===== config.mk =====
export PLATFORM = asap7
export DESIGN_NAME = param_waveform_generator
export DESIGN_NICKNAME = d
export VERILOG_FILES = /design/src/rtl/param_waveform_generator.sv
export SDC_FILE = /design/constraint.sdc
export NUM_CORES = 1
export LEC_CHECK = 0
export BUFFER_PORTS_ARGS = -buffer_cell BUFx3_ASAP7_75t_R
export CORE_UTILIZATION = 53
export CORNER = BC
export CTS_BUF_LIST = BUFx8_ASAP7_75t_R
export DETAILED_ROUTE_END_ITERATION = 7
export GPL_TIMING_DRIVEN = 0
export PLACE_DENSITY = 0.7
export SYNTH_ARGS = -nofsm -noshare
export SYNTH_HDL_FRONTEND = slang
export SYNTH_SLANG_ARGS = --single-unit

===== constraint.sdc =====
# times in ps, capacitances in fF
create_clock -name clk -period 2480 [get_ports clk]
set_input_delay 124 -clock clk [delete_from_list [all_inputs] [get_ports clk]]
set_output_delay 124 -clock clk [all_outputs]
set_load 1 [all_outputs]

===== src/rtl/param_waveform_generator.sv =====
// -----------------------------------------------------------------------------
// param_waveform_generator
//
// Phase-accumulator waveform source. It produces saw, square, triangle,
// parabolic sine, and full-wave / half-wave rectified sine. The selected
// waveform is scaled by an amplitude register. Configuration is taken through
// a valid/ready handshake into shadow registers. The shadow is committed to
// the active registers only at a phase wrap, a phase_sync, or while the
// accumulator is stopped, so waveform switches never glitch mid-period.
//
// Parameters:
//   WIDTH   - output sample width / phase-to-amplitude resolution (4..16)
//   PHASE_W - phase accumulator width (>= WIDTH)
//
// Ports:
//   clk          system clock, rising edge
//   rst          asynchronous active-low reset
//   en           advance the accumulator by the active tuning word
//   phase_sync   force phase to 0 on the next edge (priority over en)
//   cfg_valid    configuration offer
//   cfg_ready    block can accept a configuration (IDLE)
//   cfg_ftw      frequency tuning word
//   cfg_mode     0 saw, 1 square, 2 triangle, 3 sine, 4 full-wave,
//                5 half-wave, 6-7 off
//   cfg_duty     square-wave threshold
//   cfg_amp      amplitude (all ones = unity gain)
//   wave_out     registered output sample
//   wrap         one-cycle pulse on phase wrap or phase_sync
//   active_mode  currently committed mode
// -----------------------------------------------------------------------------
module param_waveform_generator #(
    parameter int WIDTH   = 8,
    parameter int PHASE_W = 16
) (
    input  logic               clk,
    input  logic               rst,
    input  logic               en,
    input  logic               phase_sync,
    input  logic               cfg_valid,
    output logic               cfg_ready,
    input  logic [PHASE_W-1:0] cfg_ftw,
    input  logic [2:0]         cfg_mode,
    input  logic [WIDTH-1:0]   cfg_duty,
    input  logic [WIDTH-1:0]   cfg_amp,
    output logic [WIDTH-1:0]   wave_out,
    output logic               wrap,
    output logic [2:0]         active_mode
);

    typedef enum logic {
        ST_IDLE = 1'b0,
        ST_PEND = 1'b1
    } cfg_state_t;

    localparam logic [2:0] MODE_SAW    = 3'd0;
    localparam logic [2:0] MODE_SQUARE = 3'd1;
    localparam logic [2:0] MODE_TRI    = 3'd2;
    localparam logic [2:0] MODE_SINE   = 3'd3;
    localparam logic [2:0] MODE_FULL   = 3'd4;
    localparam logic [2:0] MODE_HALF   = 3'd5;

    localparam logic [WIDTH-1:0] HALF    = {1'b1, {(WIDTH-1){1'b0}}};
    localparam logic [WIDTH-1:0] HALF_M1 = {1'b0, {(WIDTH-1){1'b1}}};
    localparam logic [WIDTH-1:0] FULL    = {WIDTH{1'b1}};

    // ---------------------------------------------------------------- state
    logic [PHASE_W-1:0] phase_reg;
    logic               wrap_reg;
    cfg_state_t         state_reg;
    logic               cfg_ready_reg;

    logic [PHASE_W-1:0] shadow_ftw_reg;
    logic [2:0]         shadow_mode_reg;
    logic [WIDTH-1:0]   shadow_duty_reg;
    logic [WIDTH-1:0]   shadow_amp_reg;

    logic [PHASE_W-1:0] ftw_reg;
    logic [2:0]         mode_reg;
    logic [WIDTH-1:0]   duty_reg;
    logic [WIDTH-1:0]   amp_reg;

    logic [WIDTH-1:0]   wave_reg;

    // ---------------------------------------------------------- accumulator
    logic [PHASE_W:0] phase_sum;
    logic             carry;
    logic             commit;

    assign phase_sum = {1'b0, phase_reg} + {1'b0, ftw_reg};
    assign carry     = phase_sum[PHASE_W];
    // Commit when the period boundary is reached, or when the accumulator is
    // not running (nothing to glitch). The carry term only matters with en=1;
    // with en=0 the ~en term already fires.
    assign commit    = phase_sync | ~en | carry;

    always_ff @(posedge clk or negedge rst) begin
        if (!rst) begin
            phase_reg <= '0;
            wrap_reg  <= 1'b0;
        end else if (phase_sync) begin
            phase_reg <= '0;
            wrap_reg  <= 1'b1;
        end else if (en) begin
            phase_reg <= phase_sum[PHASE_W-1:0];
            wrap_reg  <= carry;
        end else begin
            wrap_reg  <= 1'b0;
        end
    end

    // ------------------------------------------------------- config FSM
    always_ff @(posedge clk or negedge rst) begin
        if (!rst) begin
            state_reg       <= ST_IDLE;
            cfg_ready_reg   <= 1'b1;
            shadow_ftw_reg  <= '0;
            shadow_mode_reg <= '0;
            shadow_duty_reg <= HALF;
            shadow_amp_reg  <= FULL;
            ftw_reg         <= '0;
            mode_reg        <= MODE_SAW;
            duty_reg        <= HALF;
            amp_reg         <= FULL;
        end else begin
            case (state_reg)
                ST_IDLE: begin
                    if (cfg_valid) begin
                        shadow_ftw_reg  <= cfg_ftw;
                        shadow_mode_reg <= cfg_mode;
                        shadow_duty_reg <= cfg_duty;
                        shadow_amp_reg  <= cfg_amp;
                        state_reg       <= ST_PEND;
                        cfg_ready_reg   <= 1'b0;
                    end
                end
                ST_PEND: begin
                    if (commit) begin
                        ftw_reg       <= shadow_ftw_reg;
                        mode_reg      <= shadow_mode_reg;
                        duty_reg      <= shadow_duty_reg;
                        amp_reg       <= shadow_amp_reg;
                        state_reg     <= ST_IDLE;
                        cfg_ready_reg <= 1'b1;
                    end
                end
                default: begin
                    state_reg     <= ST_IDLE;
                    cfg_ready_reg <= 1'b1;
                end
            endcase
        end
    end

    // --------------------------------------------------- sample derivation
    logic [WIDTH-1:0]   p;
    logic [WIDTH-2:0]   h;
    logic [WIDTH-1:0]   m_minus_h;
    logic [2*WIDTH-1:0] sine_prod;
    logic [2*WIDTH-1:0] sine_shr;
    logic [WIDTH-1:0]   sine_s;
    logic [WIDTH-1:0]   sine_val;
    logic [WIDTH:0]     two_s;
    logic [WIDTH-1:0]   rect_val;
    logic [WIDTH-1:0]   p_dbl;
    logic [WIDTH-1:0]   sel;
    logic [WIDTH:0]     amp_plus;
    logic [2*WIDTH:0]   scaled;
    logic               unused_scaled;

    assign p         = phase_reg[PHASE_W-1 -: WIDTH];
    assign h         = p[WIDTH-2:0];
    assign m_minus_h = HALF - {1'b0, h};

    // Parabola h*(M-h) peaks at M^2/4; shifting by WIDTH-3 maps the peak to M,
    // which is then clipped to M-1 so the positive half fits above midscale.
    assign sine_prod = {{(WIDTH+1){1'b0}}, h} * {{WIDTH{1'b0}}, m_minus_h};
    assign sine_shr  = sine_prod >> (WIDTH-3);
    assign sine_s    = (sine_shr > {{WIDTH{1'b0}}, HALF_M1}) ? HALF_M1
                                                              : sine_shr[WIDTH-1:0];
    assign sine_val  = p[WIDTH-1] ? (HALF_M1 - sine_s) : (HALF + sine_s);

    assign two_s     = {sine_s, 1'b0};
    assign rect_val  = (two_s > {1'b0, FULL}) ? FULL : two_s[WIDTH-1:0];

    // p<<1 truncated to WIDTH bits; the falling half is its bitwise inverse.
    assign p_dbl     = {p[WIDTH-2:0], 1'b0};

    always_comb begin
        sel = '0;
        case (mode_reg)
            MODE_SAW:    sel = p;
            MODE_SQUARE: sel = (p < duty_reg) ? FULL : '0;
            MODE_TRI:    sel = p[WIDTH-1] ? ~p_dbl : p_dbl;
            MODE_SINE:   sel = sine_val;
            MODE_FULL:   sel = rect_val;
            MODE_HALF:   sel = p[WIDTH-1] ? '0 : rect_val;
            default:     sel = '0;
        endcase
    end

    // Multiplying by amp+1 makes amp = all ones an exact unity gain after
    // the >>WIDTH. The top product bit is always zero for in-range operands.
    assign amp_plus      = {1'b0, amp_reg} + {{WIDTH{1'b0}}, 1'b1};
    assign scaled        = {{(WIDTH+1){1'b0}}, sel} * {{WIDTH{1'b0}}, amp_plus};
    assign unused_scaled = ^{scaled[2*WIDTH], scaled[WIDTH-1:0]};

    always_ff @(posedge clk or negedge rst) begin
        if (!rst) begin
            wave_reg <= '0;
        end else begin
            wave_reg <= scaled[2*WIDTH-1:WIDTH];
        end
    end

    // -------------------------------------------------------------- outputs
    assign wave_out    = wave_reg;
    assign wrap        = wrap_reg;
    assign cfg_ready   = cfg_ready_reg;
    assign active_mode = mode_reg;

endmodule


==> impl_metrics.ini, run 1 <==
[outcome]
outcome = completed

[synthesis]
synth-seq-cells = 97
synth_cell_types = 41
yosysWarnings = 1
synth_xor_area_frac = 0.103
yosysSeqAreaShare = 0.287
syn_area_sq_um = 128
synthCells = 974
synth-adder-area-share = 0.115
synthArstFlopShare = 1.00
synth_comb_area_leader = simple AND/OR/NAND/NOR gates
synth-simple-area-share = 0.222
synthFlopType = DFFASRHQNx1
avgSynthCellArea_sq_um = 0.131
synth-compound-area-share = 0.204

[cts]
clk_pin_slew_ps = 19
cts_resized = 0
clk-insertion-delay-late_ps = 46
clockBufferDepth = 2
cts_root_buf = BUFx8
cts_sinks = 97
numCtsBuffers = 9
cts-hold-fix-buffers = 0
cts_setup_buffers = 0
cts_tree = built
cts_max_level = 3

[drt]
wl_m2_um = 958
dr.max_layer_used = M5
vias_per_cell = 7.09
m4_length_um = 183
detail-route-antenna-nets = 0
finalWirelength_um = 2380
drc = 0
vias = 8891
wl_per_cell_um = 1.90
dr.first_iter.drc_count = 220
wl_m3_um = 1210
drt_pass1_iterations = 4

[placement]
hpwl_um = 1900
placed_cells_incl_taps = 1238
place_congestion = 0.559
io_buffers = 52

[global_routing]
grt-ovfl-total = 0
track_usage = 0.0971
grt_max_degree = 50
grt_first_pass_wirelength_um = 3940
first_global_vias = 8222

[cells_and_area]
multiInputGateArea_sq_um = 82.4
area_growth_pct = 12.5
num-nets-final = 1224
seqCellArea_sq_um = 36.8
drive_above_1_share = 0.386
fin_cells = 1254
antennaDiodeCount = 0
n_fill_cell = 1364

[setup_path]
end_kind = register
path_class = reg -> reg
cpPeakStageDelay_ps = 72
worstPathArrival_ps = 1130
cpMaxStageDelayCell = FAx1
cp-start-kind = register
cp.required_ps = 2512
path_max_fanout = 10

[sta]
slew_viol_final = 0
finClkSkew_ps = 5.63
period_share = 0.443
final-setup-viol-count = 0
hold_violations = 0
post-route-min-period_ps = 1098
worst_pin_slew_ps = 122
rsz0062_at_grt = false
max_freq_ghz = 0.911
slew_headroom = 0.619
fin_setup_tns_ps = 0

[min_path]
hold_path.class = reg -> reg

[floorplan]
dieWidth_um = 17.5
row_count = 57
ios = 53
start_util = 0.537
coreArea_sq_um = 239
fp.dieH_um = 17.5
dieArea_sq_um = 308

[flow_run]
drv_cap = 0
## worst paths after layout
path / start / end / slack [ps] / cells after the start
max in group asynchronous: rst / amp_reg[3]$_DFFE_PN1P_ / 2296 / 3
worst max-delay path: phase_reg[8]$_DFFE_PN0P_ / wave_out[6]$_DFF_PN0_ / 1382 / 40
worst min-delay path: cfg_ready$_DFFE_PN1P_ / cfg_ready$_DFFE_PN1P_ / 41 / 1
worst min register to register: cfg_ready$_DFFE_PN1P_ / cfg_ready$_DFFE_PN1P_ / 41 / 1
min in group asynchronous: rst / wave_out[0]$_DFF_PN0_ / 74 / 1
worst max register to register: phase_reg[8]$_DFFE_PN0P_ / wave_out[6]$_DFF_PN0_ / 1382 / 40
## per-layer routing
metal | GRT usage | vias to the layer above
M1 | - | 3351
M2 | 0.244 | 5058
M3 | 0.198 | 451
M4 | 0.0158 | 31
M5 | 0.0154 | 0
M6 | 0 | 0
M7 | 0 | -
## cell type report
type / count / area share
tap: 114 / 0.0231
multi-input combinational: 717 / 0.573
buffer: 53 / 0.0283
sequential: 97 / 0.255
tie: 97 / 0.0295
timing repair buffer: 54 / 0.0361
clock buffer: 9 / 0.0109
clock inverter: 7 / 0.0116
inverter: 106 / 0.0324
## cells in the mapped netlist (all sizes together), types with 2 or more instances
cell type    n  area [sq um]
AOI21       43          5.02
MAJ         36          4.72
OR3         16          1.40
BUF         53          4.07
FA          49          10.0
OR5          3         0.350
XOR2        37          5.95
OR2         20          1.75
AO32         6         0.700
AND2        96          8.40
AO21        70          6.12
AND3        34          2.97
DFFASRHQN   97          36.8
NOR3         3         0.612
OA22         2         0.292
INV        106          4.67
NAND2       62          5.42
AND4        10          1.02
NAND3        4         0.642
OA211       24          2.80
OAI22        5         0.729
AO22         4         0.525
AO221        7          1.02
AOI211       7          1.22
OR4          9         0.919
NOR2        55          4.81
OA21        52          5.31
XNOR2       45          7.22
AOI22        4         0.583
OAI21        9          1.05
## critical path, delay by kind of cell (launching register included)
| kind | cells | cell delay [ps] |
|---|---|---|
| AOI/OAI and AO/OA | 11 | 212 |
| DFF | 1 | 40 |
| and+or+nand+nor | 7 | 180 |
| adders and majority gates | 7 | 303 |
| xor gates and xnor gates | 5 | 124 |
| buffers and inverters | 10 | 214 |
## placed cells by master (no fill, tap or decap), types with 10 or more instances in the layout
master       instances
INVx1              104
XNOR2x2             45
TIEHIx1             97
OA21x2              52
DFFASRHQNx1         97
AOI21x1             43
AO21x1              70
OR3x1               16
OR2x2               20
OA211x2             24
NOR2x1              55
NAND2x1             62
XOR2x2              36
FAx1                49
BUFx3               56
BUFx2               47
AND4x1              10
MAJx2               36
AND2x2              96
AND3x1              34
## cells by family (layout without fill, tap and decap cells)
kind of cell	count (synthesis)	after routing
and+or+nand+nor	313	313
other	1	97
DFF	97	97
AOI/OAI and AO/OA	237	237
adders and majority gates	85	85
xor gates and xnor gates	82	82
buffers and inverters	159	229
## per-stage QoR
| stage | hold slack (ps) | setup slack, ps | instance area (sq um) | utilization |
|---|---|---|---|---|
| after CTS | 41.1 | 1384 | 144 | 0.603 |
| after global routing | 43.5 | 1347 | 144 | 0.603 |
| final | 40.9 | 1382 | 144 | 0.603 |
| after floorplan | 38.2 | 1474 | 132 | - |
| after global placement | 40.1 | 1398 | 140 | 0.587 |
| after detailed placement | 40.9 | 1391 | 141 | 0.590 |
Power of run 1 is left out: the tool's default activity adds up to more than one toggle a clock period on the data nets, which glitch-free logic cannot reach.
==> run 2: changes to the inputs <==
PLACE_DENSITY = 0.72   (was 0.7)
clock period = 940 ps   (was 2480 ps; I/O delays follow)
==> impl_metrics.ini, run 2 (synthesis gave the netlist of run 1 again) <==
[drt]
drc = 0
detail-route-antenna-nets = 0
dr.first_iter.drc_count = 192
vias = 9044
wl_m3_um = 1280
wl_per_cell_um = 1.83
m4_length_um = 210
vias_per_cell = 6.89
wl_m2_um = 883
finalWirelength_um = 2410
drt_pass1_iterations = 4

[cells_and_area]
final_cell_mix = 123 x BUFx3, 99 x INVx1, 97 x DFFASRHQNx1, 97 x TIEHIx1, 93 x AND2x2
area_growth_pct = 17.5
seqCellArea_sq_um = 36.8
antennaDiodeCount = 0
final_cell_area_sq_um = 150
num-nets-final = 1283
drive_above_1_share = 0.425
n_fill_cell = 1308
post-route-util = 0.630
final_common_cell = BUFx3
multiInputGateArea_sq_um = 83.0

[sta]
hold_violations = 0
slew_viol_final = 0
worst_pin_slew_ps = 136
hold_ws_ps = 9.86
final-setup-viol-count = 0
max_freq_ghz = 1.09
post-route-min-period_ps = 919
slew_headroom = 0.575
period_share = 0.978
fin_setup_tns_ps = 0
rsz0062_at_grt = true
finClkSkew_ps = 4.57

[floorplan]
dieWidth_um = 17.5
fp.dieH_um = 17.5
ios = 53
dieArea_sq_um = 308
row_count = 57
coreArea_sq_um = 239
start_util = 0.537

[setup_path]
r2r-start = phase_reg[8]$_DFFE_PN0P_
path_class = reg -> reg
rr_endpoint = wave_out[6]$_DFF_PN0_
cp-start-kind = register
critPathMostFrequentCell = FAx1
cpPeakStageDelay_ps = 49
end_kind = register
ff2ff_path_depth = 35
cp.required_ps = 972
cpMaxStageDelayCell = FAx1
regToRegSetupSlack_ps = 21
path_delay_family = adder cells
path_max_fanout = 10
crit_buf_inv = 9
worstPathArrival_ps = 951

[placement]
io_buffers = 52
hpwl_um = 1860
placedInstanceArea_sq_um = 141
place_congestion = 0.570

[global_routing]
grt_first_pass_wirelength_um = 3980
track_usage = 0.0987
grt-ovfl-total = 0
first_global_vias = 8466
grt_max_degree = 54

[cts]
cts_sinks = 97
numCtsBuffers = 9
clk_pin_slew_ps = 17
cts_root_buf = BUFx8
cts_max_level = 3
cts_tree = built
clockBufferDepth = 2
clk-insertion-delay-late_ps = 45

[flow_run]
drv_cap = 0

[outcome]
outcome = completed

[min_path]
hold_path.class = in -> async
## run 2: changes by cell type in the layout (fill, tap and decap cells not counted), moves of 3 or more
cell,previous run,this run
AND2x2,96,93
BUFx6f,2,9
AND2x4,0,3
INVx1,104,99
BUFx2,47,33
BUFx3,56,123
INVx2,2,7
AND3x1,34,31
## run 2: stage by stage
stage | setup slack (ps) | cells
3_5_place_dp | -105 | 1237
5_1_grt | -8.13 | 1313
2_1_floorplan | -32.5 | 1070
4_1_cts | 1.81 | 1283
3_3_place_gp | -103 | 1236
6_report | 21.1 | 1313
## run 2: how the worst max path moves through the flow
stage / startpoint / end / depth (start not counted)
global route: phase_reg[8]$_DFFE_PN0P_ / wave_out[6]$_DFF_PN0_ / 41
floorplan: phase_reg[13]$_DFFE_PN0P_ / wave_out[6]$_DFF_PN0_ / 35
global placement: phase_reg[8]$_DFFE_PN0P_ / wave_out[6]$_DFF_PN0_ / 40
CTS: phase_reg[8]$_DFFE_PN0P_ / wave_out[6]$_DFF_PN0_ / 41
detailed placement: phase_reg[8]$_DFFE_PN0P_ / wave_out[6]$_DFF_PN0_ / 40
finish: phase_reg[8]$_DFFE_PN0P_ / wave_out[6]$_DFF_PN0_ / 35
## run 2: final cells by class
cell class                 instances  area share
sequential                        97       0.245
multi-input combinational        717       0.552
tie                               97      0.0282
timing repair buffer             113      0.0677
buffer                            53      0.0307
inverter                         106      0.0315
tap                              114      0.0221
clock inverter                     7      0.0125
clock buffer                       9      0.0105
## run 2: per-layer routing
| layer | part of all wire | track usage | vias up |
|---|---|---|---|
| M1 | - | - | 3469 |
| M2 | 0.37 | 0.225 | 5109 |
| M3 | 0.53 | 0.217 | 435 |
| M4 | 0.087 | 0.0190 | 31 |
| M5 | 0.012 | 0.0174 | 0 |
| M6 | 0 | 0 | 0 |
| M7 | 0 | 0 | - |
## run 2: what timing repair did
item | 4_1_cts | 5_1_grt
hold buffers | 0 | 0
endpoints found under the setup margin | 8 | 4
gates resized for setup | 10 | 8
setup buffers | 30 | 30
pin swaps | 18 | 26
## run 2: worst reg2reg max path, delay by kind of cell, from the launching register on
kind | cells | stage delay (ps)
AOI/OAI and AO/OA | 10 | 205
xor gates and xnor gates | 3 | 79
adders and majority gates | 6 | 239
buffers and inverters | 9 | 152
DFF | 1 | 40
and+or+nand+nor | 7 | 191
Power of run 2 is left out for the same reason.
==> run 3: changes to the inputs <==
CORE_ASPECT_RATIO = 0.8   (was default)
GPL_TIMING_DRIVEN = default   (was 0)
==> impl_metrics.ini, run 3 (synthesis gave the netlist of run 1 again) <==
[global_routing]
grt_first_pass_wirelength_um = 3880
grt-ovfl-total = 0
grt_max_degree = 72
first_global_vias = 7956
track_usage = 0.0965

[setup_path]
regToRegSetupSlack_ps = 30
path_delay_family = adder cells
cp-start-kind = register
cpMaxStageDelayCell = FAx1
cpPeakStageDelay_ps = 53
crit_buf_inv = 7
worstPathArrival_ps = 944
critPathMostFrequentCell = FAx1
end_kind = register
cp.required_ps = 974
path_max_fanout = 5
path_class = reg -> reg

[cts]
cts_sinks = 97
clk_pin_slew_ps = 21
clk-insertion-delay-late_ps = 46
cts_max_level = 3
numCtsBuffers = 9
cts_tree = built
cts-hold-fix-buffers = 0
cts_root_buf = BUFx8
clockBufferDepth = 2

[sta]
hold_violations = 0
slew_viol_final = 0
finClkSkew_ps = 6.44
period_share = 0.968
worst_pin_slew_ps = 262
final-setup-viol-count = 0
max_freq_ghz = 1.10
post-route-min-period_ps = 910
slew_headroom = 0.182

[placement]
placedInstanceArea_sq_um = 140
io_buffers = 52
place_congestion = 0.572
placed_cells_incl_taps = 1213
hpwl_um = 1840

[drt]
dr.first_iter.drc_count = 224
drt_pass1_iterations = 4
vias_per_cell = 7.17
detail-route-antenna-nets = 0
vias = 9003
drc = 0
wl_per_cell_um = 1.88
finalWirelength_um = 2360

[cells_and_area]
area_growth_pct = 13.6
num-nets-final = 1238
seqCellArea_sq_um = 36.8
multiInputGateArea_sq_um = 82.9
post-route-util = 0.609
final_cell_mix = 117 x BUFx3, 101 x INVx1, 97 x DFFASRHQNx1, 97 x TIEHIx1, 94 x AND2x2
final_cell_area_sq_um = 145
fin_cells = 1256
drive_above_1_share = 0.400
n_fill_cell = 1268
final_common_cell = BUFx3
antennaDiodeCount = 0

[floorplan]
dieArea_sq_um = 308
dieWidth_um = 19.4
coreArea_sq_um = 239
fp.dieH_um = 15.9
row_count = 51
ios = 53
start_util = 0.536

[min_path]
hold_path.class = in -> reg

[flow_run]
drv_cap = 0

[outcome]
outcome = completed
-- run 3: final timing paths --
check,start,cells past startpoint,end
max,phase_reg[8]$_DFFE_PN0P_,37,wave_out[6]$_DFF_PN0_
min in group asynchronous,rst,1,shadow_mode_reg[2]$_DFFE_PN0P_
min reg2reg,cfg_ready$_DFFE_PN1P_,1,cfg_ready$_DFFE_PN1P_
max in group asynchronous,rst,2,amp_reg[3]$_DFFE_PN1P_
min,cfg_ftw[6],2,shadow_ftw_reg[6]$_DFFE_PN0P_
max reg2reg,phase_reg[8]$_DFFE_PN0P_,37,wave_out[6]$_DFF_PN0_
-- run 3: repair_timing --
action                                  CTS  global route
hold endpoints to repair                  0             0
endpoints found under the setup margin    4             4
pin swaps                                 7            28
setup buffers                             5            22
resized for setup                         0             8
cloned                                    0             0
-- run 3: per-stage QoR --
stage / setup slack, ps / hold WS, ps / TNS [ps]
global placement: -15.2 / 39.7 / -22.6
CTS: 0.680 / 10.3 / 0
detailed placement: -30.5 / 40.3 / -81.2
floorplan: -32.5 / 21.2 / -87.4
global route: -2.80 / 7.42 / -2.80
finish: 29.8 / 9.55 / 0
-- run 3: routing by layer --
metal	vias to the layer above	GRT usage	wire (um)
M7	-	0	0
M6	0	0	0
M5	0	0.0149	30
M4	39	0.0222	248
M3	465	0.166	1040
M2	5118	0.273	1040
M1	3381	-	-
-- run 3: cell type report --
class / instances / area share
multi-input cells: 717 / 0.570
flip-flops and latches: 97 / 0.253
repair buffers: 121 / 0.0742
inverters: 106 / 0.0324
tie cells: 97 / 0.0292
well taps: 102 / 0.0205
clock buffers: 9 / 0.0108
clock inverters: 7 / 0.00973
Power of run 3 is left out for the same reason.
